## src/rtl/pifo_pop_drainer.sv

```systemverilog
// Pop-side master for the PIFO: drains a programmed number of entries
// and checks that returned priority tags come back in non-decreasing order.
module pifo_pop_drainer #(
    parameter int PTW     = 8,
    parameter int MTW     = 0,
    parameter int CNT_W   = 8,
    parameter int POP_LAT = 1,
    parameter int GAP     = 0
) (
    input  logic                 i_clk,
    input  logic                 i_arst_n,
    input  logic                 i_start,
    input  logic [CNT_W-1:0]     i_num,
    input  logic                 i_abort,
    output logic                 o_pop,
    input  logic [PTW+MTW-1:0]   i_pop_data,
    output logic                 o_busy,
    output logic                 o_done,
    output logic [CNT_W-1:0]     o_pop_cnt,
    output logic [PTW+MTW-1:0]   o_last_data,
    output logic [CNT_W-1:0]     o_err_cnt,
    output logic                 o_order_err
);

    localparam int DW = PTW + MTW;
    localparam int LW = $clog2(POP_LAT + 1);
    localparam int GW = (GAP > 0) ? $clog2(GAP + 1) : 1;

    typedef enum logic [2:0] {
        S_IDLE,
        S_POP,
        S_WAIT,
        S_GAP,
        S_DONE
    } state_e;

    state_e           state_q, state_d;
    logic [CNT_W-1:0] rem_q, rem_d;
    logic [LW-1:0]    lat_q, lat_d;
    logic [GW-1:0]    gap_q, gap_d;
    logic             first_q, first_d;
    logic [CNT_W-1:0] pop_cnt_q, pop_cnt_d;
    logic [DW-1:0]    last_q, last_d;
    logic [CNT_W-1:0] err_cnt_q, err_cnt_d;
    logic             order_err_q, order_err_d;

    always_ff @(posedge i_clk) begin
        if (!i_arst_n) begin
            state_q     <= S_IDLE;
            rem_q       <= '0;
            lat_q       <= '0;
            gap_q       <= '0;
            first_q     <= 1'b0;
            pop_cnt_q   <= '0;
            last_q      <= '0;
            err_cnt_q   <= '0;
            order_err_q <= 1'b0;
        end else begin
            state_q     <= state_d;
            rem_q       <= rem_d;
            lat_q       <= lat_d;
            gap_q       <= gap_d;
            first_q     <= first_d;
            pop_cnt_q   <= pop_cnt_d;
            last_q      <= last_d;
            err_cnt_q   <= err_cnt_d;
            order_err_q <= order_err_d;
        end
    end

    always_comb begin
        state_d     = state_q;
        rem_d       = rem_q;
        lat_d       = lat_q;
        gap_d       = gap_q;
        first_d     = first_q;
        pop_cnt_d   = pop_cnt_q;
        last_d      = last_q;
        err_cnt_d   = err_cnt_q;
        order_err_d = order_err_q;

        // Abort beats any sample or transition; counters are left as-is.
        if (i_abort && state_q != S_IDLE) begin
            state_d = S_IDLE;
        end else begin
            unique case (state_q)
                S_IDLE: begin
                    if (i_start) begin
                        rem_d       = i_num;
                        pop_cnt_d   = '0;
                        err_cnt_d   = '0;
                        order_err_d = 1'b0;
                        last_d      = '0;
                        first_d     = 1'b1;
                        state_d     = (i_num == '0) ? S_DONE : S_POP;
                    end
                end
                S_POP: begin
                    lat_d   = LW'(POP_LAT);
                    state_d = S_WAIT;
                end
                S_WAIT: begin
                    lat_d = lat_q - LW'(1);
                    if (lat_q == LW'(1)) begin
                        if (!first_q &&
                            i_pop_data[PTW-1:0] < last_q[PTW-1:0]) begin
                            if (err_cnt_q != '1) begin
                                err_cnt_d = err_cnt_q + CNT_W'(1);
                            end
                            order_err_d = 1'b1;
                        end
                        last_d    = i_pop_data;
                        pop_cnt_d = pop_cnt_q + CNT_W'(1);
                        rem_d     = rem_q - CNT_W'(1);
                        first_d   = 1'b0;
                        if (rem_q == CNT_W'(1)) begin
                            state_d = S_DONE;
                        end else if (GAP > 0) begin
                            gap_d   = GW'(GAP);
                            state_d = S_GAP;
                        end else begin
                            state_d = S_POP;
                        end
                    end
                end
                S_GAP: begin
                    gap_d = gap_q - GW'(1);
                    if (gap_q == GW'(1)) begin
                        state_d = S_POP;
                    end
                end
                S_DONE: begin
                    state_d = S_IDLE;
                end
                default: begin
                    state_d = S_IDLE;
                end
            endcase
        end
    end

    assign o_pop       = (state_q == S_POP);
    assign o_busy      = (state_q != S_IDLE);
    assign o_done      = (state_q == S_DONE);
    assign o_pop_cnt   = pop_cnt_q;
    assign o_last_data = last_q;
    assign o_err_cnt   = err_cnt_q;
    assign o_order_err = order_err_q;

endmodule

```

## config.mk

```make
export PLATFORM = ihp-sg13g2
export DESIGN_NAME = pifo_pop_drainer
export DESIGN_NICKNAME = d
export VERILOG_FILES = /design/src/rtl/pifo_pop_drainer.sv
export SDC_FILE = /design/constraint.sdc
export NUM_CORES = 1
export LEC_CHECK = 0
export BUFFER_PORTS_ARGS = -buffer_cell sg13g2_buf_2
export CORE_ASPECT_RATIO = 1.2
export CORE_MARGIN = 30
export CORE_UTILIZATION = 60
export CTS_BUF_LIST = sg13g2_buf_4 sg13g2_buf_8
export DETAILED_ROUTE_END_ITERATION = 10
export PLACE_DENSITY = 0.87
export SLEW_MARGIN = 20
export SYNTH_ARGS = -nofsm -noshare
export SYNTH_HDL_FRONTEND = slang
export SYNTH_SLANG_ARGS = --single-unit
```

## constraint.sdc

```tcl
create_clock -name i_clk -period 2.9 [get_ports i_clk]
set_input_delay 0.87 -clock i_clk [delete_from_list [all_inputs] [get_ports i_clk]]
set_output_delay 0.87 -clock i_clk [all_outputs]
set_load 0.02 [all_outputs]
```

# Word-level counts from Yosys, hierarchy flattened
# Index checks and enable logic that the tools add are counted.
# classes
add_sub_neg	5
magnitude_cmp	1
n_eq_ne	11
n_mux	26
n_bitwise	2
reduce_logical	15
# op_table
operator	n
$mux W8	8
$pmux W8 S2	4
$add A8 B1 Y8 const B	2
$mux W3	5
$pmux W3 S4	1
$ne A2 B2 Y1 const B	5
$eq A8 B1 Y1 const B	1
$logic_not A8 Y1	1
$lt A8 B8 Y1	1
$ne A8 B8 Y1 const B	1
$sub A8 B1 Y8 const B	1
$eq A3 B2 Y1 const B	2
$pmux W1 S2	3
$reduce_and A6 Y1	1
$mux W1	5
$reduce_and A5 Y1	1
$reduce_and A2 Y1	2
$reduce_and A4 Y1	1
$reduce_bool A2 Y1	2
$eq A3 B1 Y1 const B	1
$eq A3 B3 Y1 const B	1
$logic_not A3 Y1	1
$reduce_and A3 Y1	1
$reduce_bool A3 Y1	1
other kinds (5)	8
# totals
regBits	39
inputBits	20
out_inout_bits	28
wordCells	69

# Logic depth before layout (Yosys ltp)
# Gate-level depths: netlist (run 1).
# logic_depth
ltp_word	5
mapped_depth	7
depth_no_buf	6

# Worst setup path before layout (run 1)
# OpenSTA, ideal clock, no wires.
# synth_path
kind	input port to flip-flop
startpoint	input i_abort
endpoint	register err_cnt_q[6], in the netlist o_err_cnt[6]
setup_ps	138
arrival_time_ps	1671
required_ps	2762
slack_ps	1091
path_stages	7
path_buffers	1
path_cell_list	nand3b_1 a21oi_2 and4_1 o21ai_1 buf_4 a21o_1 a221oi_1
# synth_between
elab_chain_cells	3
# synth_rtl
item	line_no	source
from (decl)	14	input logic i_abort,
$logic_and A1 B1 Y1	83	if (i_abort && state_q != S_IDLE) begin
$not A1 Y1 (no line)	n/a	
$reduce_and A6 Y1 (no line)	n/a	
to (signal assigned)	66	err_cnt_q <= err_cnt_d;
to (decl)	44	logic [CNT_W-1:0] err_cnt_q, err_cnt_d;
# No other way between the ends.
# A chain may end at the register's enable or synchronous reset.

# Worst setup path after layout (run 1)
# layout_path
startpoint	register state_q[1]
endpoint	output o_busy
# layout_between
elab_chain_cells	1
# layout_rtl
item	line_no	source
from (decl)	37	state_e state_q, state_d;
from (signal assigned)	59	state_q <= state_d;
$reduce_bool A3 Y1	143	assign o_busy = (state_q != S_IDLE);
to (decl)	17	output logic o_busy,
# No other way between the ends.

==> results of run 1 <==
power by group:
group / switching, mW / internal [mW]
clock network: 0.115 / 0.115
registers: 0.0105 / 0.747
logic: 0.0718 / 0.0427
total: 0.197 / 0.904
registers in the layout (all words and copies together) (netlist names):
| register | cells |
|---|---|
| o_pop_cnt | 8 |
| gap_q | 1 |
| state_q | 3 |
| first_q | 1 |
| o_last_data | 8 |
| o_order_err | 1 |
| rem_q | 8 |
| lat_q | 1 |
| o_err_cnt | 8 |
per-layer routing:
| metal | share of wire (%) | vias up |
|---|---|---|
| Metal1 | - | 1131 |
| Metal4 | 3.3 | 0 |
| Metal5 | 0 | - |
| Metal2 | 56 | 940 |
| Metal3 | 41 | 59 |
tightest hold or removal path, stage by stage, from the launching register on:
cell and delay [ns]:
dfrbpq_1 0.18, nand3_1 0.04, a21oi_1 0.05
cell type report:
cell class                      instances  area, um2
Fill cell                             336       1600
Multi-Input combinational cell        199       1930
Tie cell                               39        283
Timing Repair Buffer                   60        521
Clock buffer                            9        131
Inverter                               17       92.5
Sequential cell                        39       1910
Clock inverter                          1       5.44
how the worst max path moves through the flow:
stage                from           end  cells after the start
6_report       state_q[1]        o_busy                      4
5_1_grt        state_q[1]        o_busy                      4
4_1_cts        state_q[1]        o_busy                      4
3_5_place_dp      i_abort  o_err_cnt[0]                      8
3_3_place_gp      i_abort  o_err_cnt[6]                      8
2_1_floorplan     i_abort  o_err_cnt[6]                      7
logic make-up after synthesis:
| family | after synthesis | synth area share (%) |
|---|---|---|
| XOR/XNOR | 11 | 3.96 |
| AND/OR/NAND/NOR | 119 | 26.2 |
| other | 1 | 0.180 |
| flip-flops | 39 | 47.4 |
| buffers and inverters | 29 | 4.68 |
| AO/OA/AOI/OAI | 69 | 17.6 |
synthesized netlist by cell type:
library cell  count  area, um2
a21o_1            4       50.8
a21oi_1          32        290
a21oi_2           1       14.5
a221oi_1          7        102
a22oi_1          15        163
and2_1            4       36.3
and4_1            5       72.6
buf_1            10       72.6
buf_2             1       9.07
buf_4             1       14.5
dfrbpq_1         39       1910
inv_1            17       92.5
nand2_1          19        138
nand2b_1         13        118
nand3_1          11       99.8
nand3b_1          3       38.1
nand4_1           7       76.2
nor2_1           33        240
nor2_2            1       10.9
nor2b_1           4       36.3
nor3_1            7       63.5
nor4_1            6       65.3
o21ai_1          10       90.7
or2_1             4       36.3
or3_1             1       12.7
or4_1             1       14.5
tiehi             1       7.26
xnor2_1           1       14.5
xor2_1           10        145
through the flow:
| stage | util, % | setup slack (ns) | hold slack, ns | cell area (um2) |
|---|---|---|---|---|
| floorplan | - | 1.09 | 0.287 | 4310 |
| global route | 75.3 | 0.936 | 0.330 | 4870 |
| finish | 75.3 | 1.02 | 0.305 | 4870 |
| detailed placement | 73.2 | 0.813 | 0.299 | 4740 |
| global placement | 73.2 | 0.857 | 0.299 | 4740 |
| CTS | 75.3 | 1.01 | 0.310 | 4870 |
==> flow_results.xml, run 1 <==
<?xml version="1.0" encoding="UTF-8"?>
<metrics>
  <group name="placed_design">
    <metric name="place.detailed.hpwl" unit="mm">6.69</metric>
    <metric name="place.detailed.instances" unit="">354</metric>
    <metric name="buffer_ports.inserted" unit="">47</metric>
    <metric name="place_congestion" unit="">0.505</metric>
  </group>
  <group name="die">
    <metric name="rows" unit="">23</metric>
    <metric name="dieWidth" unit="um">135</metric>
    <metric name="starting_utilization_of_the_core_area" unit="%">62.4</metric>
    <metric name="dieArea" unit="um2">20200</metric>
    <metric name="tap_cells" unit="">0</metric>
    <metric name="vertical_die_dimension" unit="um">150</metric>
    <metric name="floorplan.core_area" unit="um2">6470</metric>
    <metric name="pin_count" unit="">48</metric>
  </group>
  <group name="setup_path">
    <metric name="worstReg2RegStart" unit="">state_q[1]</metric>
    <metric name="required" unit="ns">2.03</metric>
    <metric name="critical-path-top-delay-family" unit="">buffers and inverters</metric>
    <metric name="worst-setup-path-type" unit="">reg -&gt; out</metric>
    <metric name="ff_to_ff_setup_slack" unit="ns">1.35</metric>
    <metric name="critPathLaunchType" unit="">flip-flop</metric>
    <metric name="worst-path-max-fanout" unit="">7</metric>
    <metric name="endpoint_kind" unit="">output pin</metric>
    <metric name="critical_path_buf_inv_count" unit="">3</metric>
    <metric name="reg2regPathDepth" unit="">8</metric>
    <metric name="cp.arrival" unit="ns">1.01</metric>
    <metric name="critical-path-max-stage-delay" unit="ns">0.23</metric>
    <metric name="worstReg2RegEnd" unit="">o_err_cnt[0]</metric>
    <metric name="critical_path.slowest_cell" unit="">dfrbpq_1</metric>
    <metric name="crit_chain" unit="">buf_1 &gt; nor3_1 &gt; inv_1 &gt; buf_2</metric>
  </group>
  <group name="worst_hold_path">
    <metric name="whs_path_depth" unit="">2</metric>
    <metric name="holdCritPathClass" unit="">reg -&gt; reg</metric>
    <metric name="worst_hold_path.endpoint" unit="">o_order_err</metric>
    <metric name="hold_path_startpoint" unit="">o_order_err</metric>
  </group>
  <group name="global_route">
    <metric name="first_pass_grt_wire_length" unit="mm">12.7</metric>
    <metric name="grt.metal3_usage" unit="%">7.72</metric>
    <metric name="maximum_number_of_pins_on_one_net_before_global_route_repair" unit="">9</metric>
    <metric name="grt_pass1_vias" unit="">2045</metric>
    <metric name="globalRouteOverflowTotal" unit="">0</metric>
    <metric name="antenna_found_initial" unit="">0</metric>
    <metric name="metal4_grt_util" unit="%">0</metric>
    <metric name="groute.usage.overall" unit="%">5.63</metric>
    <metric name="grtUsagemetal2" unit="%">15.8</metric>
    <metric name="global_route_hottest_layer" unit="">Metal2</metric>
  </group>
  <group name="clocking">
    <metric name="clock_path_buffers" unit="">2</metric>
    <metric name="holdBufCountCts" unit="">0</metric>
    <metric name="cts_tree" unit="">built</metric>
    <metric name="tritoncts.num_buffers" unit="">9</metric>
    <metric name="cts.sink_count" unit="">39</metric>
    <metric name="post_cts_resize_count" unit="">0</metric>
    <metric name="postCtsSetupBuffers" unit="">0</metric>
    <metric name="later_pin_clock_latency_in_the_skew_report" unit="ns">0.22</metric>
    <metric name="clockRootBuffer" unit="">buf_4</metric>
    <metric name="cts_max_level" unit="">3</metric>
    <metric name="clk_pin_slew" unit="ns">0.04</metric>
  </group>
  <group name="power">
    <metric name="total_power" unit="mW">1.10</metric>
    <metric name="power_per_cell_area" unit="nW/um2">226</metric>
    <metric name="p_leak" unit="nW">117</metric>
    <metric name="ir_worst_vdd" unit="uV">2650</metric>
  </group>
  <group name="detailed_routing">
    <metric name="detail_route.first_pass.iterations" unit="">4</metric>
    <metric name="num_vias" unit="">2130</metric>
    <metric name="drt.antenna.violating_nets" unit="">0</metric>
    <metric name="wl_metal2" unit="mm">4.62</metric>
    <metric name="avgRoutedWirePerCell" unit="um">22.6</metric>
    <metric name="drt_drc_violations_left" unit="">0</metric>
    <metric name="detail_route.vias_per_cell" unit="">5.85</metric>
    <metric name="wl_metal4" unit="um">274</metric>
    <metric name="finalWirelength" unit="mm">8.24</metric>
    <metric name="detailedRoute.firstIterationViolations" unit="">276</metric>
    <metric name="metal3RoutedLength" unit="mm">3.34</metric>
  </group>
  <group name="logic_synthesis">
    <metric name="synth_cell_type_count" unit="">29</metric>
    <metric name="synth_seq_cells" unit="">39</metric>
    <metric name="syn_area" unit="um2">4040</metric>
    <metric name="synth_sequential_area_ratio" unit="%">47.4</metric>
    <metric name="postSynthCellCount" unit="">268</metric>
    <metric name="post_synth.cell_area_avg" unit="um2">15.1</metric>
    <metric name="syn_warnings" unit="">1</metric>
  </group>
  <group name="sta">
    <metric name="total_negative_slack" unit="ns">0</metric>
    <metric name="max_freq" unit="GHz">0.531</metric>
    <metric name="min_period_over_period" unit="%">65.0</metric>
    <metric name="fanout_violations" unit="">0</metric>
    <metric name="grt_setup_unrepaired" unit="">false</metric>
    <metric name="worst_pin_slew" unit="ns">0.259</metric>
    <metric name="max_slew_violation_count" unit="">0</metric>
    <metric name="clock_skew" unit="ns">0.00355</metric>
    <metric name="final_period_minus_worst_setup_slack" unit="ns">1.88</metric>
    <metric name="final-setup-viol-count" unit="">0</metric>
    <metric name="final-hold-violation-count" unit="">0</metric>
    <metric name="max_slew_margin" unit="%">89.7</metric>
  </group>
  <group name="final_layout">
    <metric name="layout.cells.most_common" unit="">buf_2</metric>
    <metric name="final_cell_mix" unit="">47 x buf_2, 39 x dfrbpq_1, 39 x tiehi</metric>
    <metric name="nets" unit="">385</metric>
    <metric name="layout-drive-gt1-share" unit="%">15.9</metric>
    <metric name="syn_to_final_growth" unit="%">20.7</metric>
    <metric name="diodes" unit="">0</metric>
    <metric name="finalNonFillerCells" unit="">364</metric>
  </group>
  <group name="outcome">
    <metric name="status" unit="">completed</metric>
  </group>
  <group name="flow_run">
    <metric name="timing.max_cap.violations" unit="">0</metric>
  </group>
</metrics>
No activity file was read; power rests on OpenSTA's default activity.
==> run 2, diff against run 1 <==
Settings changed: CORE_UTILIZATION 60 to 57, PLACE_DENSITY 0.87 to 0.83.
Clock period 2.9 ns to 1.95 ns, I/O delays scaled along.
==> run 2 against run 1 <==
Combinational power rose by 45%. Worst hold slack improved by 0.0031 ns. Largest cell class unchanged. First-iteration DRC count fell by 42%. Sequential power rose by 49%.
==> flow_results.xml, run 2 (synthesis results as in run 1) <==
<?xml version="1.0" encoding="UTF-8"?>
<metrics>
  <group name="outcome">
    <metric name="status" unit="">completed</metric>
  </group>
  <group name="sta">
    <metric name="max_freq" unit="GHz">0.626</metric>
    <metric name="fanout_violations" unit="">0</metric>
    <metric name="setup_ws" unit="ns">0.352</metric>
    <metric name="final_period_minus_worst_setup_slack" unit="ns">1.60</metric>
    <metric name="max_slew_margin" unit="%">86.4</metric>
    <metric name="final-hold-violation-count" unit="">0</metric>
    <metric name="grt_setup_unrepaired" unit="">false</metric>
    <metric name="worst_pin_slew" unit="ns">0.342</metric>
    <metric name="final-setup-viol-count" unit="">0</metric>
    <metric name="clock_skew" unit="ns">0.00664</metric>
    <metric name="max_slew_violation_count" unit="">0</metric>
    <metric name="min_period_over_period" unit="%">82.0</metric>
    <metric name="total_negative_slack" unit="ns">0</metric>
    <metric name="finalHoldWorstSlack" unit="ns">0.308</metric>
  </group>
  <group name="setup_path">
    <metric name="ff_to_ff_setup_slack" unit="ns">0.54</metric>
    <metric name="endpoint_kind" unit="">flip-flop</metric>
    <metric name="cp.arrival" unit="ns">1.68</metric>
    <metric name="worst-path-max-fanout" unit="">8</metric>
    <metric name="worstReg2RegEnd" unit="">o_err_cnt[6]</metric>
    <metric name="worst-setup-path-type" unit="">in -&gt; reg</metric>
    <metric name="required" unit="ns">2.03</metric>
    <metric name="critPathLaunchType" unit="">primary input</metric>
    <metric name="worstReg2RegStart" unit="">state_q[1]</metric>
    <metric name="reg2regPathDepth" unit="">6</metric>
  </group>
  <group name="worst_hold_path">
    <metric name="hold_path_startpoint" unit="">o_order_err</metric>
    <metric name="worst_hold_path.endpoint" unit="">o_order_err</metric>
    <metric name="holdCritPathClass" unit="">reg -&gt; reg</metric>
    <metric name="whs_path_depth" unit="">2</metric>
  </group>
  <group name="die">
    <metric name="rows" unit="">24</metric>
    <metric name="starting_utilization_of_the_core_area" unit="%">58.3</metric>
    <metric name="floorplan.core_area" unit="um2">6920</metric>
    <metric name="dieWidth" unit="um">137</metric>
    <metric name="dieArea" unit="um2">20800</metric>
    <metric name="vertical_die_dimension" unit="um">152</metric>
    <metric name="tap_cells" unit="">0</metric>
    <metric name="pin_count" unit="">48</metric>
  </group>
  <group name="global_route">
    <metric name="groute.usage.overall" unit="%">5.25</metric>
    <metric name="antenna_found_initial" unit="">0</metric>
    <metric name="maximum_number_of_pins_on_one_net_before_global_route_repair" unit="">9</metric>
    <metric name="grt_pass1_vias" unit="">2095</metric>
    <metric name="first_pass_grt_wire_length" unit="mm">12.6</metric>
    <metric name="globalRouteOverflowTotal" unit="">0</metric>
  </group>
  <group name="final_layout">
    <metric name="diodes" unit="">0</metric>
    <metric name="layout-drive-gt1-share" unit="%">15.9</metric>
    <metric name="layout.cells.most_common" unit="">buf_2</metric>
    <metric name="final_cell_mix" unit="">47 x buf_2, 39 x dfrbpq_1, 39 x tiehi</metric>
    <metric name="nets" unit="">386</metric>
    <metric name="syn_to_final_growth" unit="%">20.9</metric>
    <metric name="design_area" unit="um2">4880</metric>
  </group>
  <group name="power">
    <metric name="p_leak" unit="nW">146</metric>
    <metric name="power_per_cell_area" unit="nW/um2">336</metric>
    <metric name="ir_worst_vdd" unit="uV">5570</metric>
  </group>
  <group name="detailed_routing">
    <metric name="detailedRoute.firstIterationViolations" unit="">159</metric>
    <metric name="detail_route.vias_per_cell" unit="">5.79</metric>
    <metric name="detail_route.first_pass.iterations" unit="">4</metric>
    <metric name="finalWirelength" unit="mm">8.04</metric>
    <metric name="drt_drc_violations_left" unit="">0</metric>
    <metric name="avgRoutedWirePerCell" unit="um">22.0</metric>
    <metric name="wl_metal4" unit="um">241</metric>
    <metric name="num_vias" unit="">2113</metric>
    <metric name="drt.antenna.violating_nets" unit="">0</metric>
    <metric name="wl_metal2" unit="mm">4.51</metric>
    <metric name="metal3RoutedLength" unit="mm">3.29</metric>
  </group>
  <group name="flow_run">
    <metric name="timing.max_cap.violations" unit="">0</metric>
  </group>
  <group name="clocking">
    <metric name="postCtsSetupBuffers" unit="">0</metric>
    <metric name="clk_pin_slew" unit="ns">0.04</metric>
    <metric name="cts_max_level" unit="">3</metric>
    <metric name="later_pin_clock_latency_in_the_skew_report" unit="ns">0.22</metric>
    <metric name="tritoncts.num_buffers" unit="">9</metric>
    <metric name="holdBufCountCts" unit="">0</metric>
    <metric name="cts_tree" unit="">built</metric>
    <metric name="cts.sink_count" unit="">39</metric>
    <metric name="clock_path_buffers" unit="">2</metric>
    <metric name="clockRootBuffer" unit="">buf_4</metric>
    <metric name="post_cts_resize_count" unit="">0</metric>
  </group>
  <group name="placed_design">
    <metric name="place.detailed.hpwl" unit="mm">6.45</metric>
    <metric name="buffer_ports.inserted" unit="">47</metric>
    <metric name="detailed_place.area" unit="um2">4740</metric>
    <metric name="place_congestion" unit="">0.501</metric>
    <metric name="worst_slack_after_detailed_placement" unit="ns">0.136</metric>
  </group>
</metrics>
## run 2: cell types whose count changed in the layout (fill, tap and decap cells not counted)
cell	previous run	this run
buf_1	13	14
## run 2: routing by layer
| layer | global-route usage (%) | share of wire (%) |
|---|---|---|
| Metal4 | 0 | 3.0 |
| Metal5 | 0 | 0 |
| Metal3 | 7.52 | 41 |
| Metal2 | 14.3 | 56 |
## run 2: cell type report
class | instances | area [um2]
clock buffers | 9 | 131
clock inverters | 1 | 5.44
fillers | 367 | 2040
inverters | 17 | 92.5
multi-input cells | 199 | 1930
flip-flops and latches | 39 | 1910
tie cells | 39 | 283
repair buffers | 61 | 528
## run 2: worst max-delay path by stage
stage | slack (ns) | cells after the start | startpoint | end
after global placement | 0.17 | 7 | i_abort | o_err_cnt[0]
final | 0.35 | 7 | i_abort | o_err_cnt[6]
after floorplan | 0.43 | 7 | i_abort | o_err_cnt[6]
after global routing | 0.24 | 7 | i_pop_data[2] | o_err_cnt[6]
after detailed placement | 0.14 | 7 | i_pop_data[2] | o_err_cnt[6]
after CTS | 0.37 | 7 | i_pop_data[2] | o_err_cnt[6]
## run 2: power breakdown
part	total [mW]	switching [mW]	internal, mW
logic	0.167	0.104	0.0638
registers	1.13	0.0156	1.11
clock network	0.347	0.176	0.171
## run 2: worst max-delay path, stage by stage
cell	delay, ns
buf_2	0.08
nand3b_1	0.14
a21oi_2	0.19
and4_1	0.19
o21ai_1	0.18
a21o_1	0.17
a221oi_1	0.13
## run 2: per-stage QoR
stage	power [mW]	utilization, %	cells
4_1_cts	1.65	70.5	365
3_5_place_dp	1.30	68.5	355
5_1_grt	1.70	70.5	365
2_1_floorplan	1.25	-	306
6_report	1.64	70.5	365
3_3_place_gp	1.30	68.5	355
==> run 3, diff against run 2 <==
Settings changed: CORE_UTILIZATION 57 to 51, PLACE_DENSITY 0.83 to 0.79.
Clock period 1.95 ns to 1.4 ns, I/O delays scaled along.
==> run 3 against run 2 <==
Non-clock buffer count is 28 higher. Final area grew 5.2%. Via count increased by 4.3%. Power increased by 41%. First-iteration DRC count rose by 16%. Core utilization fell by 3.1 points. Register-to-register slack lost 0.44 ns.
==> flow_results.xml, run 3 (synthesis results as in run 1) <==
<?xml version="1.0" encoding="UTF-8"?>
<metrics>
  <group name="clocking">
    <metric name="later_pin_clock_latency_in_the_skew_report" unit="ns">0.22</metric>
    <metric name="cts.sink_count" unit="">39</metric>
    <metric name="cts_tree" unit="">built</metric>
    <metric name="tritoncts.num_buffers" unit="">9</metric>
    <metric name="holdBufCountCts" unit="">0</metric>
    <metric name="cts_max_level" unit="">3</metric>
    <metric name="clockRootBuffer" unit="">buf_4</metric>
    <metric name="clk_pin_slew" unit="ns">0.04</metric>
    <metric name="clock_path_buffers" unit="">2</metric>
  </group>
  <group name="placed_design">
    <metric name="worst_slack_after_detailed_placement" unit="ns">-0.225</metric>
    <metric name="place_congestion" unit="">0.512</metric>
    <metric name="buffer_ports.inserted" unit="">47</metric>
    <metric name="place.detailed.hpwl" unit="mm">7.14</metric>
  </group>
  <group name="die">
    <metric name="vertical_die_dimension" unit="um">157</metric>
    <metric name="rows" unit="">25</metric>
    <metric name="dieWidth" unit="um">141</metric>
    <metric name="tap_cells" unit="">0</metric>
    <metric name="floorplan.core_area" unit="um2">7620</metric>
    <metric name="starting_utilization_of_the_core_area" unit="%">53.0</metric>
    <metric name="pin_count" unit="">48</metric>
    <metric name="dieArea" unit="um2">22200</metric>
  </group>
  <group name="sta">
    <metric name="final-setup-viol-count" unit="">0</metric>
    <metric name="final-hold-violation-count" unit="">0</metric>
    <metric name="setup_ws" unit="ns">0.0589</metric>
    <metric name="max_slew_margin" unit="%">90.9</metric>
    <metric name="finalHoldWorstSlack" unit="ns">0.318</metric>
    <metric name="clock_skew" unit="ns">0.00269</metric>
    <metric name="min_period_over_period" unit="%">95.8</metric>
    <metric name="fanout_violations" unit="">0</metric>
    <metric name="max_slew_violation_count" unit="">0</metric>
    <metric name="final_period_minus_worst_setup_slack" unit="ns">1.34</metric>
    <metric name="worst_pin_slew" unit="ns">0.229</metric>
    <metric name="max_freq" unit="GHz">0.746</metric>
    <metric name="total_negative_slack" unit="ns">0</metric>
  </group>
  <group name="setup_path">
    <metric name="worst-setup-path-type" unit="">in -&gt; reg</metric>
    <metric name="worst-path-max-fanout" unit="">5</metric>
    <metric name="ff_to_ff_setup_slack" unit="ns">0.10</metric>
    <metric name="worstReg2RegEnd" unit="">o_pop_cnt[7]</metric>
    <metric name="required" unit="ns">1.48</metric>
    <metric name="worstReg2RegStart" unit="">lat_q</metric>
    <metric name="reg2regPathDepth" unit="">7</metric>
    <metric name="cp.arrival" unit="ns">1.42</metric>
    <metric name="endpoint_kind" unit="">flip-flop</metric>
    <metric name="critPathLaunchType" unit="">primary input</metric>
  </group>
  <group name="global_route">
    <metric name="grt_pass1_vias" unit="">2166</metric>
    <metric name="antenna_found_initial" unit="">0</metric>
    <metric name="first_pass_grt_wire_length" unit="mm">13.6</metric>
    <metric name="groute.usage.overall" unit="%">5.52</metric>
    <metric name="maximum_number_of_pins_on_one_net_before_global_route_repair" unit="">9</metric>
    <metric name="globalRouteOverflowTotal" unit="">0</metric>
  </group>
  <group name="worst_hold_path">
    <metric name="whs_path_depth" unit="">2</metric>
    <metric name="hold_path_startpoint" unit="">first_q</metric>
    <metric name="worst_hold_path.endpoint" unit="">first_q</metric>
    <metric name="holdCritPathClass" unit="">reg -&gt; reg</metric>
  </group>
  <group name="outcome">
    <metric name="status" unit="">completed</metric>
  </group>
  <group name="final_layout">
    <metric name="syn_to_final_growth" unit="%">27.2</metric>
    <metric name="final_cell_mix" unit="">56 x buf_2, 39 x tiehi, 38 x dfrbpq_1</metric>
    <metric name="fillers" unit="">402</metric>
    <metric name="fin_util" unit="%">67.4</metric>
    <metric name="layout.cells.most_common" unit="">buf_2</metric>
    <metric name="layout-drive-gt1-share" unit="%">18.3</metric>
    <metric name="nets" unit="">414</metric>
    <metric name="diodes" unit="">0</metric>
  </group>
  <group name="detailed_routing">
    <metric name="detail_route.vias_per_cell" unit="">5.61</metric>
    <metric name="detailedRoute.firstIterationViolations" unit="">184</metric>
    <metric name="detail_route.first_pass.iterations" unit="">4</metric>
    <metric name="drt.antenna.violating_nets" unit="">0</metric>
    <metric name="wl_metal2" unit="mm">5.06</metric>
    <metric name="wl_metal4" unit="um">225</metric>
    <metric name="drt_drc_violations_left" unit="">0</metric>
    <metric name="finalWirelength" unit="mm">8.83</metric>
    <metric name="num_vias" unit="">2203</metric>
    <metric name="metal3RoutedLength" unit="mm">3.54</metric>
    <metric name="avgRoutedWirePerCell" unit="um">22.5</metric>
  </group>
  <group name="power">
    <metric name="p_leak" unit="nW">177</metric>
    <metric name="total_power" unit="mW">2.31</metric>
    <metric name="ir_worst_vdd" unit="uV">8140</metric>
    <metric name="power_per_cell_area" unit="nW/um2">451</metric>
  </group>
  <group name="flow_run">
    <metric name="timing.max_cap.violations" unit="">0</metric>
  </group>
</metrics>
-- run 3: cell types whose count changed in the layout (fill, tap and decap cells not counted) --
cell / change
buf_1: +17
buf_4: +1
nand2_2: +1
buf_2: +9
dfrbpq_2: +1
nor3_2: +1
nor3_1: -1
dfrbpq_1: -1
buf_8: +1
nand2_1: -1
-- run 3: area by class of cell --
type                    instances  area (um2)  area share, %
clock inverters                 1        5.44          0.106
tie cells                      39         283           5.51
flip-flops and latches         39        1910           37.2
multi-input cells             199        1940           37.8
clock buffers                   9         131           2.54
repair buffers                 89         771           15.0
inverters                      17        92.5           1.80
-- run 3: worst max path at each step --
stage	start	end	slack [ns]	cells after the start
after floorplan	i_abort	o_err_cnt[6]	0.04	7
after global placement	i_pop_data[2]	o_err_cnt[6]	-0.12	8
after detailed placement	i_pop_data[2]	o_err_cnt[6]	-0.22	8
after CTS	state_q[1]	o_busy	0.006	4
after global routing	i_pop_data[2]	o_order_err	-0.002	9
final	i_pop_data[2]	o_err_cnt[6]	0.06	8
-- run 3: repair_timing --
item / CTS / global route
endpoints found under the setup margin: 0 / 7
gates resized for setup: 0 / 5
setup buffers: 0 / 7
-- run 3: through the flow --
stage / area [um2] / instances
6_report: 5130 / 393
5_1_grt: 5130 / 393
4_1_cts: 5070 / 386
3_5_place_dp: 4930 / 376
3_3_place_gp: 4930 / 376
2_1_floorplan: 4310 / 306
-- run 3: critical path, stage by stage --
cell and delay [ns]:
buf_2 0.06, xor2_1 0.09, nor3_1 0.12, a221oi_1 0.12, o21ai_1 0.22, buf_2 0.15, nand2_2 0.07, a221oi_1 0.17
-- run 3: report_power, final --
group	total (mW)	internal, mW	switching [mW]
sequential	1.57	1.55	0.0221
clock	0.485	0.238	0.247
combinational	0.261	0.107	0.154
-- run 3: metal layers --
metal / up-vias / GRT usage (%) / share of wire, %
Metal2: 967 / 15.0 / 57
Metal1: 1190 / - / -
Metal3: 46 / 7.97 / 40
Metal5: - / 0 / 0
Metal4: 0 / 0 / 2.5
